**config.mk**
```make
export PLATFORM = asap7
export DESIGN_NAME = char_write_arbiter
export DESIGN_NICKNAME = d
export VERILOG_FILES = /design/src/rtl/char_write_arbiter.sv
export SDC_FILE = /design/constraint.sdc
export NUM_CORES = 1
export LEC_CHECK = 0
export BUFFER_PORTS_ARGS = -buffer_cell BUFx2_ASAP7_75t_R
export CAP_MARGIN = 20
export CORE_MARGIN = 1.5
export CORE_UTILIZATION = 49
export CORNER = BC
export DETAILED_ROUTE_END_ITERATION = 16
export GPL_ROUTABILITY_DRIVEN = 1
export PLACE_DENSITY = 0.81
export SYNTH_ARGS = -nofsm -noshare
export SYNTH_HDL_FRONTEND = slang
export SYNTH_SLANG_ARGS = --single-unit
export TNS_END_PERCENT = 1
```
**constraint.sdc**
```tcl
# times in ps, capacitances in fF
create_clock -name clk -period 160 [get_ports clk]
set_clock_uncertainty 10 [all_clocks]
set_input_delay 8 -clock clk [delete_from_list [all_inputs] [get_ports clk]]
set_output_delay 8 -clock clk [all_outputs]
set_load 2 [all_outputs]
```
**src/rtl/char_write_arbiter.sv**
```systemverilog
// Character-RAM write controller: round-robin arbiter for two text producers, {row,col} packing.
// Defining CHAR_CLEAR_EN also builds the full-screen clear sweep (CLEAR state, counter, clr_busy).
module char_write_arbiter #(
  parameter logic [6:0] FILL_CHAR = 7'h20,
  parameter logic [9:0] CLR_LAST  = 10'd1023
) (
  input  logic       clk,
  input  logic       rst_n,
  input  logic       req0_valid,
  output logic       req0_ready,
  input  logic [3:0] req0_row,
  input  logic [5:0] req0_col,
  input  logic [6:0] req0_char,
  input  logic       req1_valid,
  output logic       req1_ready,
  input  logic [3:0] req1_row,
  input  logic [5:0] req1_col,
  input  logic [6:0] req1_char,
  input  logic       clr_req,
  output logic       clr_busy,
  output logic       ram_we,
  output logic [9:0] ram_addr,
  output logic [6:0] ram_din
);
  localparam int unsigned ROW_W  = 4;
  localparam int unsigned COL_W  = 6;
  localparam int unsigned CHAR_W = 7;
  localparam int unsigned ADDR_W = ROW_W + COL_W;

  logic              last;     // 1 when req1 holds the most recent grant
  logic              gnt0;
  logic              gnt1;
  logic              blocked;
  logic              hs0;
  logic              hs1;
  logic              hs_any;
  logic [ADDR_W-1:0] hs_addr;
  logic [CHAR_W-1:0] hs_char;

  // Round-robin: a lone requester always wins, a tie goes to the one not granted last.
  always_comb begin
    gnt0 = 1'b0;
    gnt1 = 1'b0;
    if (req0_valid && req1_valid) begin
      gnt0 = last;
      gnt1 = !last;
    end else begin
      gnt0 = req0_valid;
      gnt1 = req1_valid;
    end
  end

  assign req0_ready = gnt0 && !blocked;
  assign req1_ready = gnt1 && !blocked;

  // A ready is only ever raised for a valid requester, so ready alone marks the handshake.
  assign hs0    = req0_ready;
  assign hs1    = req1_ready;
  assign hs_any = hs0 || hs1;

  always_comb begin
    hs_addr = {req0_row, req0_col};
    hs_char = req0_char;
    if (hs1) begin
      hs_addr = {req1_row, req1_col};
      hs_char = req1_char;
    end
  end

`ifdef CHAR_CLEAR_EN
  typedef enum logic {SERVE, CLEAR} state_t;

  state_t            state;
  logic [ADDR_W-1:0] cnt;

  assign blocked = !rst_n || clr_req || (state == CLEAR);

  // Serve/clear controller; the counter always equals the address being written in CLEAR.
  always_ff @(posedge clk or negedge rst_n) begin
    if (!rst_n) begin
      state    <= SERVE;
      last     <= 1'b1;
      cnt      <= '0;
      clr_busy <= 1'b0;
      ram_we   <= 1'b0;
      ram_addr <= '0;
      ram_din  <= '0;
    end else begin
      case (state)
        SERVE: begin
          if (clr_req) begin
            state    <= CLEAR;
            clr_busy <= 1'b1;
            cnt      <= '0;
            ram_we   <= 1'b1;
            ram_addr <= '0;
            ram_din  <= FILL_CHAR;
          end else begin
            ram_we <= hs_any;
            if (hs_any) begin
              ram_addr <= hs_addr;
              ram_din  <= hs_char;
              last     <= hs1;
            end
          end
        end
        CLEAR: begin
          if (cnt == CLR_LAST) begin
            state    <= SERVE;
            clr_busy <= 1'b0;
            ram_we   <= 1'b0;
          end else begin
            cnt      <= cnt + ADDR_W'(1);
            ram_addr <= cnt + ADDR_W'(1);
            ram_we   <= 1'b1;
          end
        end
      endcase
    end
  end
`else
  logic unused_cfg;

  // Without the sweep the clear request and fill parameters have no consumer.
  assign unused_cfg = ^{clr_req, FILL_CHAR, CLR_LAST};
  assign blocked    = !rst_n;
  assign clr_busy   = 1'b0;

  always_ff @(posedge clk or negedge rst_n) begin
    if (!rst_n) begin
      last     <= 1'b1;
      ram_we   <= 1'b0;
      ram_addr <= '0;
      ram_din  <= '0;
    end else begin
      ram_we <= hs_any;
      if (hs_any) begin
        ram_addr <= hs_addr;
        ram_din  <= hs_char;
        last     <= hs1;
      end
    end
  end
`endif

endmodule

```
Word-level counts from Yosys, hierarchy flattened:

Index checks and enable logic that the tools add are counted.

* input bits: 39
* register bits: 19
* logic and storage cells: 13

* reductions and logical operators: 5
* mux-type cells: 4

Operators by type and width (count)
* two-way mux 10 bit: 1
* two-way mux 7 bit: 1
* logical AND 1 bit: 3
* two-way mux 1 bit: 2
* zero test 1 bit: 1
* logical OR 1 bit: 1

Longest topological paths before layout:

Gate-level depths: netlist of the first run.

* depth in word-level cells: 4
* depth in mapped cells: 5

Worst setup path before layout of the first run:

OpenSTA, ideal clock, no wires.

* path type: reg2reg
* start: register last
* end: register ram_addr[6]
* required time: 141.5 ps
* cell stages (with the launch flop): 4
* period minus slack after synthesis: 135.3 ps
* arrival time: 116.9 ps
* setup time: 8.5 ps
* slack: 24.7 ps
* path through: DFFASRHQNx1 -> OAI21x1 -> BUFx3 -> AOI221x1

* cells in the longest elaborated chain, start to end: 4
* elaborated cells between the ends (all ways): 7
* those cells by class: mux: 3; reduce/logical: 4

Ends and longest elaborated chain
* from (decl): RTL line 30 `logic last;`
* from (signal assigned): RTL line 140 `last <= hs1;`
* zero test 1 bit: RTL line 46 `gnt1 = !last;`
* two-way mux 1 bit: RTL line 44 `if (req0_valid && req1_valid) begin`
* logical AND 1 bit: RTL line 54 `assign req1_ready = gnt1 && !blocked;`
* two-way mux 10 bit or logical OR 1 bit (tied branches): RTL line 64, 59
* to (signal assigned): RTL line 138 `ram_addr <= hs_addr;`
* to (decl): RTL line 22 `output logic [9:0] ram_addr,`

Several ways; a longest one is shown, not always the timed one.
A chain may end at the register's enable or synchronous reset.

Final worst setup path of the first run:

* start: register last
* end: output port req1_ready

* cells in the longest elaborated chain, start to end: 3

Ends and longest elaborated chain
* zero test 1 bit: RTL line 46
* two-way mux 1 bit: RTL line 44
* logical AND 1 bit: RTL line 54
* to (decl): RTL line 15 `output logic req1_ready,`

No other way between the ends.

==> flow_summary.toml, run 1 <==
[status]
status = "completed"

[place]
dpl.hpwl_microns = 331
placed_cells = 262
finalWeightedCongestion = 0.493
io_buffers = 57

[grt]
grt_first_pass_wirelength_microns = 768
grt_overflow = 0
grt_pass1_vias = 1740
grt_start_max_net_pins = 26
grt_usage_pct = 6.93

[yosys]
synthesis.area_per_instance_sq_um = 0.126
synth_top_area_cell = "DFFASRHQNx1_ASAP7_75t_R"
synth.distinct_cells = 18
synth_area_leaders = "DFFASRHQNx1_ASAP7_75t_R (39%), AOI221x1_ASAP7_75t_R (19%), INVx1_ASAP7_75t_R (13%)"
netlist.area_leader.share_pct = 38.8
synth_comb_area_leader = "compound AO/OA/AOI/OAI gates"
synth_area_sq_um = 18.6
synth_xor_xnor_area_share_pct = 0
synth-compound-area-share_pct = 31.2
synth_adder_area_share_pct = 0
yosys_warnings = 1
seq_area_frac_synth_pct = 38.8
synth_simple_gate_area_share_pct = 11.0
syn_inst = 147
ys_ff_latch = 19

[worst_hold_path]
hold_path.class = "in -> async"

[routing]
routed_wire_length_per_instance_microns = 1.50
dr_vias = 1716
drcViolationCount = 0
dr.first_iter.drc_count = 67
route.detailed.vias_per_inst = 5.50
routed_wirelength_microns = 469
antenna_left = 0
firstDrtPassIters = 3

[power]
total_power_w = 0.000561
cellPowerDensity_nw_per_um2 = 19900
cell_internal_pwr_w = 0.000375
peakVddDrop_mv = 6.66
p_switching_w = 0.000185
p_leak_nw = 13.1
sw_frac_of_total_pct = 33.1
share_comb_of_total_power_pct = 39.9
p_clk_share_pct = 22.2
pwr-share-seq_pct = 37.9

[clocking]
postCtsResizedCells = 0
clk_path_buf_depth = 2
htreeDepth = 1
cts_tree = "done"
cts_inserted_buffers = 3
clkSinkCount = 19
clock_latency_reported_for_the_late_side_of_the_worst_skew_pair_ps = 34
clk_pin_slew_worst_paths_ps = 24
clock_tree.root_cell = "BUFx2_ASAP7_75t_R"

[critical_path]
worst-path-buf-inv = 3
critPathLaunchType = "flip-flop"
critical_path_rt_ps = 142
crit_path_top_delay_cell = "DFFASRHQNx1_ASAP7_75t_R"
worstSetupEndpointType = "primary output"
peak_fanout_along_the_critical_path = 3
timing.critical_path.slowest_cell_delay_ps = 51
timing.critical_path.arrival_ps = 137
criticalPathCategory = "reg -> out"
worst_path_dominant_cell_family = "flip-flops"
worstPathCellList = "OAI21x1, BUFx3, INVx1, BUFx2"

[sta]
maxSlewHeadroom_pct = 78.6
final.period_utilization_pct = 97.0
fin_tns_setup_ps = 0
finalHoldViolCount = 0
finalSetupViolCount = 0
finalWorstPathRequiredPeriod_ps = 155
slew_violations = 0
rsz0062_at_grt = "false"
max_freq_mhz = 6440
tightestPinTransition_ps = 68.3

[floorplanning]
fp-row-count = 22
core_area_sq_um = 36.2
die_h_microns = 9.15
die_area_sq_um = 83.8
floorplan.io_pins = 60
die_w_microns = 9.15
start_util_pct = 51.2

[layout]
num-fill-cells = 176
fin_nets = 308
area_delta_synth_final_pct = 52.2
multi_input_area_sq_um = 7.83
antenna_cells = 0
final_cell_mix = "BUFx2_ASAP7_75t_R (105), INVx1_ASAP7_75t_R (55), DFFASRHQNx1_ASAP7_75t_R (19), TIEHIx1_ASAP7_75t_R (19)"
finish.cell_count_without_fillers = 312
seqCellArea_sq_um = 7.20
post_route_cells_drive_above_1_share_pct = 51.1
most_frequent_standard_cell_in_the_layout_excluding_fill_and_tap_cells = "BUFx2_ASAP7_75t_R"

[job]
maxCapViolations = 0
-- what timing repair did --
| action | 4_1_cts | 5_1_grt |
|---|---|---|
| hold endpoints to repair | 37 | 0 |
| setup buffers | 1 | 0 |
| setup endpoints to repair | 1 | 0 |
| hold buffers | 45 | 0 |
-- logic make-up (layout without fill, tap and decap cells) --
logic type | count (synthesis) | count (layout)
buf+inv | 67 | 170
simple gates | 22 | 22
flops | 19 | 19
other cells | 2 | 20
compound gates | 37 | 37
-- power groups by stage --
stage / Clock, W / Combinational (W) / Sequential, W
after floorplan: 0 / 0.000116 / 0.000214
after global placement: 0 / 0.000179 / 0.000217
after detailed placement: 0 / 0.000180 / 0.000217
after CTS: 0.000125 / 0.000223 / 0.000213
after global routing: 0.000129 / 0.000235 / 0.000214
final: 0.000125 / 0.000224 / 0.000212
-- sequential cells by signal, summed over array words and instances, names as in the netlist --
signal,count
last,1
ram_addr,10
ram_we,1
ram_din,7
-- synth_stat cells --
cell type and n:
BUFx2_ASAP7_75t_R 7, TIEHIx1_ASAP7_75t_R 1, DFFASRHQNx1_ASAP7_75t_R 19, BUFx3_ASAP7_75t_R 2
TIELOx1_ASAP7_75t_R 1, OA21x2_ASAP7_75t_R 1, INVx2_ASAP7_75t_R 1, NAND2x2_ASAP7_75t_R 1
NAND2x1_ASAP7_75t_R 1, INVx1_ASAP7_75t_R 55, OA211x2_ASAP7_75t_R 17, AOI21x1_ASAP7_75t_R 1
AND2x4_ASAP7_75t_R 1, BUFx6f_ASAP7_75t_R 2, AND3x1_ASAP7_75t_R 17, AOI221x1_ASAP7_75t_R 17
OAI21x1_ASAP7_75t_R 1, OR2x2_ASAP7_75t_R 2
-- stage by stage --
step | setup WS (ps) | area (sq um) | utilization, % | hold WS, ps
floorplan | 24.7 | 19.3 | - | -27.8
global placement | 28.5 | 24.4 | 67.4 | 16.5
detailed placement | 28.3 | 24.4 | 67.4 | 16.6
CTS | 4.51 | 28.2 | 77.9 | 2.52
global route | 0.531 | 28.2 | 77.9 | 3.92
finish | 4.78 | 28.2 | 77.9 | 2.07
-- metal layers --
metal / vias to the layer above / share of wire (%) / wire length, microns / track usage [%]
M1: 698 / - / - / -
M2: 861 / 32 / 148 / 12.8
M3: 111 / 50 / 236 / 14.6
M4: 46 / 7.9 / 37 / 2.00
M5: 0 / 10 / 47 / 4.29
M6: 0 / 0 / 0 / 0
M7: - / 0 / 0 / 0
-- worst min-delay path: stages --
cell               delay [ps]
BUFx2_ASAP7_75t_R          10
BUFx2_ASAP7_75t_R          13
BUFx2_ASAP7_75t_R          13
BUFx3_ASAP7_75t_R          26
-- path summary, 6_finish.rpt --
path                               from           to  slack (ps)  cells past startpoint
min in group clk           req0_char[1]   ram_din[1]           4                      5
hold reg to reg             ram_addr[8]  ram_addr[8]          48                      2
max in group asynchronous         rst_n         last         102                      5
setup reg to reg                   last   ram_din[6]          10                      4
setup / recovery                   last   req1_ready           5                      4
hold / removal                    rst_n   ram_din[4]           2                      4
-- cell type report --
cell class              count  share of cell area (%)
repair buffers            110                    28.8
multi-input cells          59                    27.7
flip-flops and latches     19                    25.5
inverters                  56                    8.72
well taps                  44                    4.54
tie cells                  20                    3.10
clock buffers               4                    1.60
Note: power is estimated with default switching activity, not from simulation.
==> run 2, diff against run 1 <==
CELL_PAD_IN_SITES_DETAIL_PLACEMENT = 1   (was unset)
CELL_PAD_IN_SITES_GLOBAL_PLACEMENT = 1   (was unset)
CORE_UTILIZATION = 37   (was 49)
==> flow_summary.toml, run 2 (synthesis results as in run 1) <==
[status]
status = "completed"

[sta]
fin_tns_setup_ps = 0
timing.final.ws_setup_ps = 5.84
finalHoldViolCount = 0
rsz0062_at_grt = "false"
finalHoldWorstSlack_ps = 1.22
tightestPinTransition_ps = 67.3
max_freq_mhz = 6490
finalSetupViolCount = 0
slew_violations = 0
maxSlewHeadroom_pct = 79.0
finalWorstPathRequiredPeriod_ps = 154
final.period_utilization_pct = 96.4

[clocking]
cts.hold.buffers_added = 40
cts_inserted_buffers = 3
cts_tree = "done"
htreeDepth = 1
post-cts-setup-buffers = 0
postCtsResizedCells = 0
clkSinkCount = 19
clock_latency_reported_for_the_late_side_of_the_worst_skew_pair_ps = 33
clk_pin_slew_worst_paths_ps = 24
clk_path_buf_depth = 2
clock_tree.root_cell = "BUFx2_ASAP7_75t_R"

[layout]
most_frequent_standard_cell_in_the_layout_excluding_fill_and_tap_cells = "BUFx2_ASAP7_75t_R"
seqCellArea_sq_um = 7.20
registers.top_by_ff_count = "ram_addr"
largest_reg_flops = 10
fin_nets = 302
multi_input_area_sq_um = 7.83
post_route_cells_drive_above_1_share_pct = 50.0
biggestRegsByFlops = "ram_addr: 10 flops, ram_din: 7 flops"
final_cell_mix = "BUFx2_ASAP7_75t_R (101), INVx1_ASAP7_75t_R (55), DFFASRHQNx1_ASAP7_75t_R (19), TIEHIx1_ASAP7_75t_R (19)"
antenna_cells = 0
num-fill-cells = 411
area_delta_synth_final_pct = 50.1
final_design_area_no_fill_sq_um = 27.9

[floorplanning]
start_util_pct = 39.2
fp-row-count = 25
floorplan.io_pins = 60
die_w_microns = 10.1
die_area_sq_um = 102
core_area_sq_um = 47.4
die_h_microns = 10.1

[job]
maxCapViolations = 0

[critical_path]
peak_fanout_along_the_critical_path = 11
criticalPathCategory = "reg -> out"
timing.critical_path.arrival_ps = 136
critical_path_rt_ps = 142
critPathLaunchType = "flip-flop"
worstSetupEndpointType = "primary output"

[routing]
routed_wire_length_per_instance_microns = 1.60
dr_vias = 1713
firstDrtPassIters = 2
drcViolationCount = 0
dr.first_iter.drc_count = 22
route.detailed.vias_per_inst = 5.49
routed_wirelength_microns = 499
antenna_left = 0

[grt]
grt_pass1_vias = 1906
grt_usage_pct = 6.28
grt_overflow = 0
grt_first_pass_wirelength_microns = 823
grt_start_max_net_pins = 20

[power]
p_leak_nw = 12.7
peakVddDrop_mv = 3.97
total_power_w = 0.000521
cellPowerDensity_nw_per_um2 = 18700

[place]
io_buffers = 57
dpl.hpwl_microns = 373
preCtsSetupSlack_ps = 23.3
dpl_cell_area_sq_um = 24.7
finalWeightedCongestion = 0.484

[worst_hold_path]
hold_path.class = "in -> async"
run 2: path summary, 6_finish.rpt:
| check | start | endpoint | cells past startpoint | slack [ps] |
|---|---|---|---|---|
| worst max-delay path | last | req0_ready | 3 | 6 |
| worst min-delay path | rst_n | ram_din[4] | 4 | 1 |
| worst max register to register | last | ram_din[2] | 4 | 10 |
| worst min register to register | ram_din[4] | ram_din[4] | 2 | 48 |
| max in group asynchronous | rst_n | last | 5 | 97 |
| min in group clk | req0_row[0] | ram_addr[6] | 5 | 5 |
run 2: power by group:
group | switching, W | total [W] | internal (W)
sequential | 0.0000216 | 0.000212 | 0.000191
clock | 0.0000546 | 0.0000881 | 0.0000335
combinational | 0.000106 | 0.000221 | 0.000115
total | 0.000182 | 0.000521 | 0.000339
run 2: metal layers:
metal  track usage, %  wire [microns]  vias up
M7                  0               0        -
M6                  0               0        0
M5               3.88              56        0
M4               2.54              54       50
M3               13.0             233      116
M2               11.3             154      861
M1                  -               -      686
run 2: layout make-up:
type,instances,share of cell area (%)
clock buffers,4,1.05
inverters,56,8.84
multi-input cells,59,28.1
flip-flops and latches,19,25.9
well taps,50,5.23
tie cells,20,3.14
repair buffers,104,27.8
run 2: through the flow:
step,instances,utilization (%)
floorplan,165,-
detailed placement,268,52.0
global placement,268,52.0
CTS,312,58.8
global route,312,58.8
finish,312,58.8
run 2: worst max-delay path, stage by stage, from the launching register on:
cell,delay (ps)
DFFASRHQNx1_ASAP7_75t_R,51
BUFx3_ASAP7_75t_R,24
AOI21x1_ASAP7_75t_R,9
BUFx2_ASAP7_75t_R,16
==> run 3, diff against run 2 <==
ABC_AREA = 1   (was unset)
CORE_UTILIZATION = 42   (was 37)
PLACE_DENSITY = 0.87   (was 0.81)
clock period = 195 ps   (was 160 ps; I/O delays follow)
==> flow_summary.toml, run 3 <==
[status]
status = "completed"

[critical_path]
worst-path-buf-inv = 2
worstSetupEndpointType = "primary output"
critical_path.reg2reg.startpoint = "last"
critical_path_rt_ps = 175
timing.critical_path.slowest_cell_delay_ps = 53
worst-r2r-cell-count = 6
reg2reg_setup_slack_ps = 27
cp-startpoint = "last"
timing.critical_path.arrival_ps = 161
criticalPathCategory = "reg -> out"
crit_path_top_delay_cell = "DFFASRHQNx1_ASAP7_75t_R"
rr_endpoint = "ram_addr[7]"
critPathLaunchType = "flip-flop"
peak_fanout_along_the_critical_path = 22
worstPathCellList = "NOR2x2, BUFx6f, NOR2x1, BUFx2"
worst_path_dominant_cell_family = "flip-flops"

[clocking]
post-cts-setup-buffers = 0
clock_latency_reported_for_the_late_side_of_the_worst_skew_pair_ps = 34
cts_tree = "done"
clk_pin_slew_worst_paths_ps = 26
htreeDepth = 1
cts_inserted_buffers = 3
clock_tree.root_cell = "BUFx2_ASAP7_75t_R"
clk_path_buf_depth = 2
clkSinkCount = 19

[layout]
seqCellArea_sq_um = 7.20
post_route_cells_drive_above_1_share_pct = 53.4
fin_nets = 349
registers.top_by_ff_count = "ram_addr"
biggestRegsByFlops = "ram_addr: 10 flops, ram_din: 7 flops"
final_cell_mix = "BUFx2_ASAP7_75t_R (133), OAI21x1_ASAP7_75t_R (34), INVx1_ASAP7_75t_R (28)"
largest_reg_flops = 10
multi_input_area_sq_um = 10.9
most_frequent_standard_cell_in_the_layout_excluding_fill_and_tap_cells = "BUFx2_ASAP7_75t_R"
antenna_cells = 0
num-fill-cells = 455
finish.cell_count_without_fillers = 361
area_delta_synth_final_pct = 53.3

[sta]
tightestPinTransition_ps = 72.0
slew_violations = 0
max_freq_mhz = 5530
finalHoldViolCount = 0
finalWorstPathRequiredPeriod_ps = 181
final.period_utilization_pct = 92.8
rsz0062_at_grt = "false"
finalHoldWorstSlack_ps = 7.26
finalSetupViolCount = 0
fin_tns_setup_ps = 0
timing.final.ws_setup_ps = 14.0
maxSlewHeadroom_pct = 77.5

[routing]
routed_wirelength_microns = 615
dr_vias = 1865
routed_wire_length_per_instance_microns = 1.70
route.top_layer_used = "M5"
drcViolationCount = 0
route.m3.wl_microns = 339
m2Wirelength_microns = 189
route.detailed.vias_per_inst = 5.17
firstDrtPassIters = 4
dr.first_iter.drc_count = 16
wl_m4_microns = 47
antenna_left = 0

[grt]
grt_usage_pct = 7.66
grt_overflow = 0
grt_first_pass_wirelength_microns = 978
grt_start_max_net_pins = 23
grt_pass1_vias = 2060

[floorplanning]
die_h_microns = 10.2
die_area_sq_um = 103
die_w_microns = 10.2
core_area_sq_um = 50.0
fp-row-count = 26
start_util_pct = 43.0
floorplan.io_pins = 60

[yosys]
postSynth.topFlopCell = "DFFASRHQNx1_ASAP7_75t_R"
synth_area_leaders = "DFFASRHQNx1_ASAP7_75t_R (33%), OAI21x1_ASAP7_75t_R (18%), NOR3x1_ASAP7_75t_R (13%)"
synth_top_area_cell = "DFFASRHQNx1_ASAP7_75t_R"
synthArstFlopShare_pct = 100
syn_inst = 161
seq_area_frac_synth_pct = 33.4
synth_area_sq_um = 21.5
synth.distinct_cells = 20
synth.most_common_cell = "OAI21x1_ASAP7_75t_R"
ys_ff_latch = 19
netlist.area_leader.share_pct = 33.4
synth_top_cells_by_count = "OAI21x1_ASAP7_75t_R (34), INVx1_ASAP7_75t_R (28), NAND2x1_ASAP7_75t_R (25)"
yosys_warnings = 1
synthesis.area_per_instance_sq_um = 0.134

[place]
io_buffers = 57
finalWeightedCongestion = 0.520
dpl.hpwl_microns = 371
placed_cells = 285
preCtsSetupSlack_ps = 47.1

[power]
total_power_w = 0.000461
p_leak_nw = 15.8
cellPowerDensity_nw_per_um2 = 13900
peakVddDrop_mv = 3.91

[job]
maxCapViolations = 0

[worst_hold_path]
hold_path.class = "in -> async"
[run 3: tightest hold or removal path: cells and delay by family]
kind | cells | cell delay, ps
buffers and inverters | 5 | 66
[run 3: repair_timing]
item,4_1_cts,5_1_grt
hold buffers,72,0
resized for setup,0,0
endpoints found under the setup margin,0,0
endpoints found under the hold margin,36,0
[run 3: metrics by stage]
| step | area (sq um) | utilization [%] |
|---|---|---|
| 3_5_place_dp | 27.5 | 54.9 |
| 6_report | 33.0 | 66.0 |
| 4_1_cts | 33.0 | 66.0 |
| 2_1_floorplan | 22.3 | - |
| 5_1_grt | 33.0 | 66.0 |
| 3_3_place_gp | 27.5 | 54.9 |
[run 3: cell type report]
cell class	instances	area share [%]
tie	20	2.65
sequential	19	21.8
timing repair buffer	136	31.0
tap	52	4.59
multi-input combinational	91	33.0
clock buffer	4	0.883
inverter	39	6.05
[run 3: per-layer routing]
layer  up-vias  track usage, %
M1         762               -
M2         967            13.2
M3          96            18.0
M4          40            2.84
M5           0            2.78
M6           0               0
M7           -               0
[run 3: cell families (layout without fill, tap and decap cells)]
family	count (synthesis)	count (layout)	synth area share, %
compound gates	37	37	19.9
other cells	2	20	0.406
buf+inv	49	179	15.6
simple gates	54	54	30.7
flops	19	19	33.4
[run 3: how the worst max path moves through the flow]
| stage | cells past startpoint | end | slack [ps] |
|---|---|---|---|
| global placement | 5 | ram_din[2] | 48 |
| finish | 4 | req1_ready | 14 |
| detailed placement | 5 | ram_addr[9] | 47 |
| CTS | 4 | req1_ready | 14 |
| floorplan | 5 | ram_addr[5] | 49 |
| global route | 4 | req1_ready | 9 |
[run 3: power by group]
group	switching, W	internal, W
Sequential	0.00000939	0.000143
Clock	0.0000484	0.0000275
Combinational	0.000127	0.000105
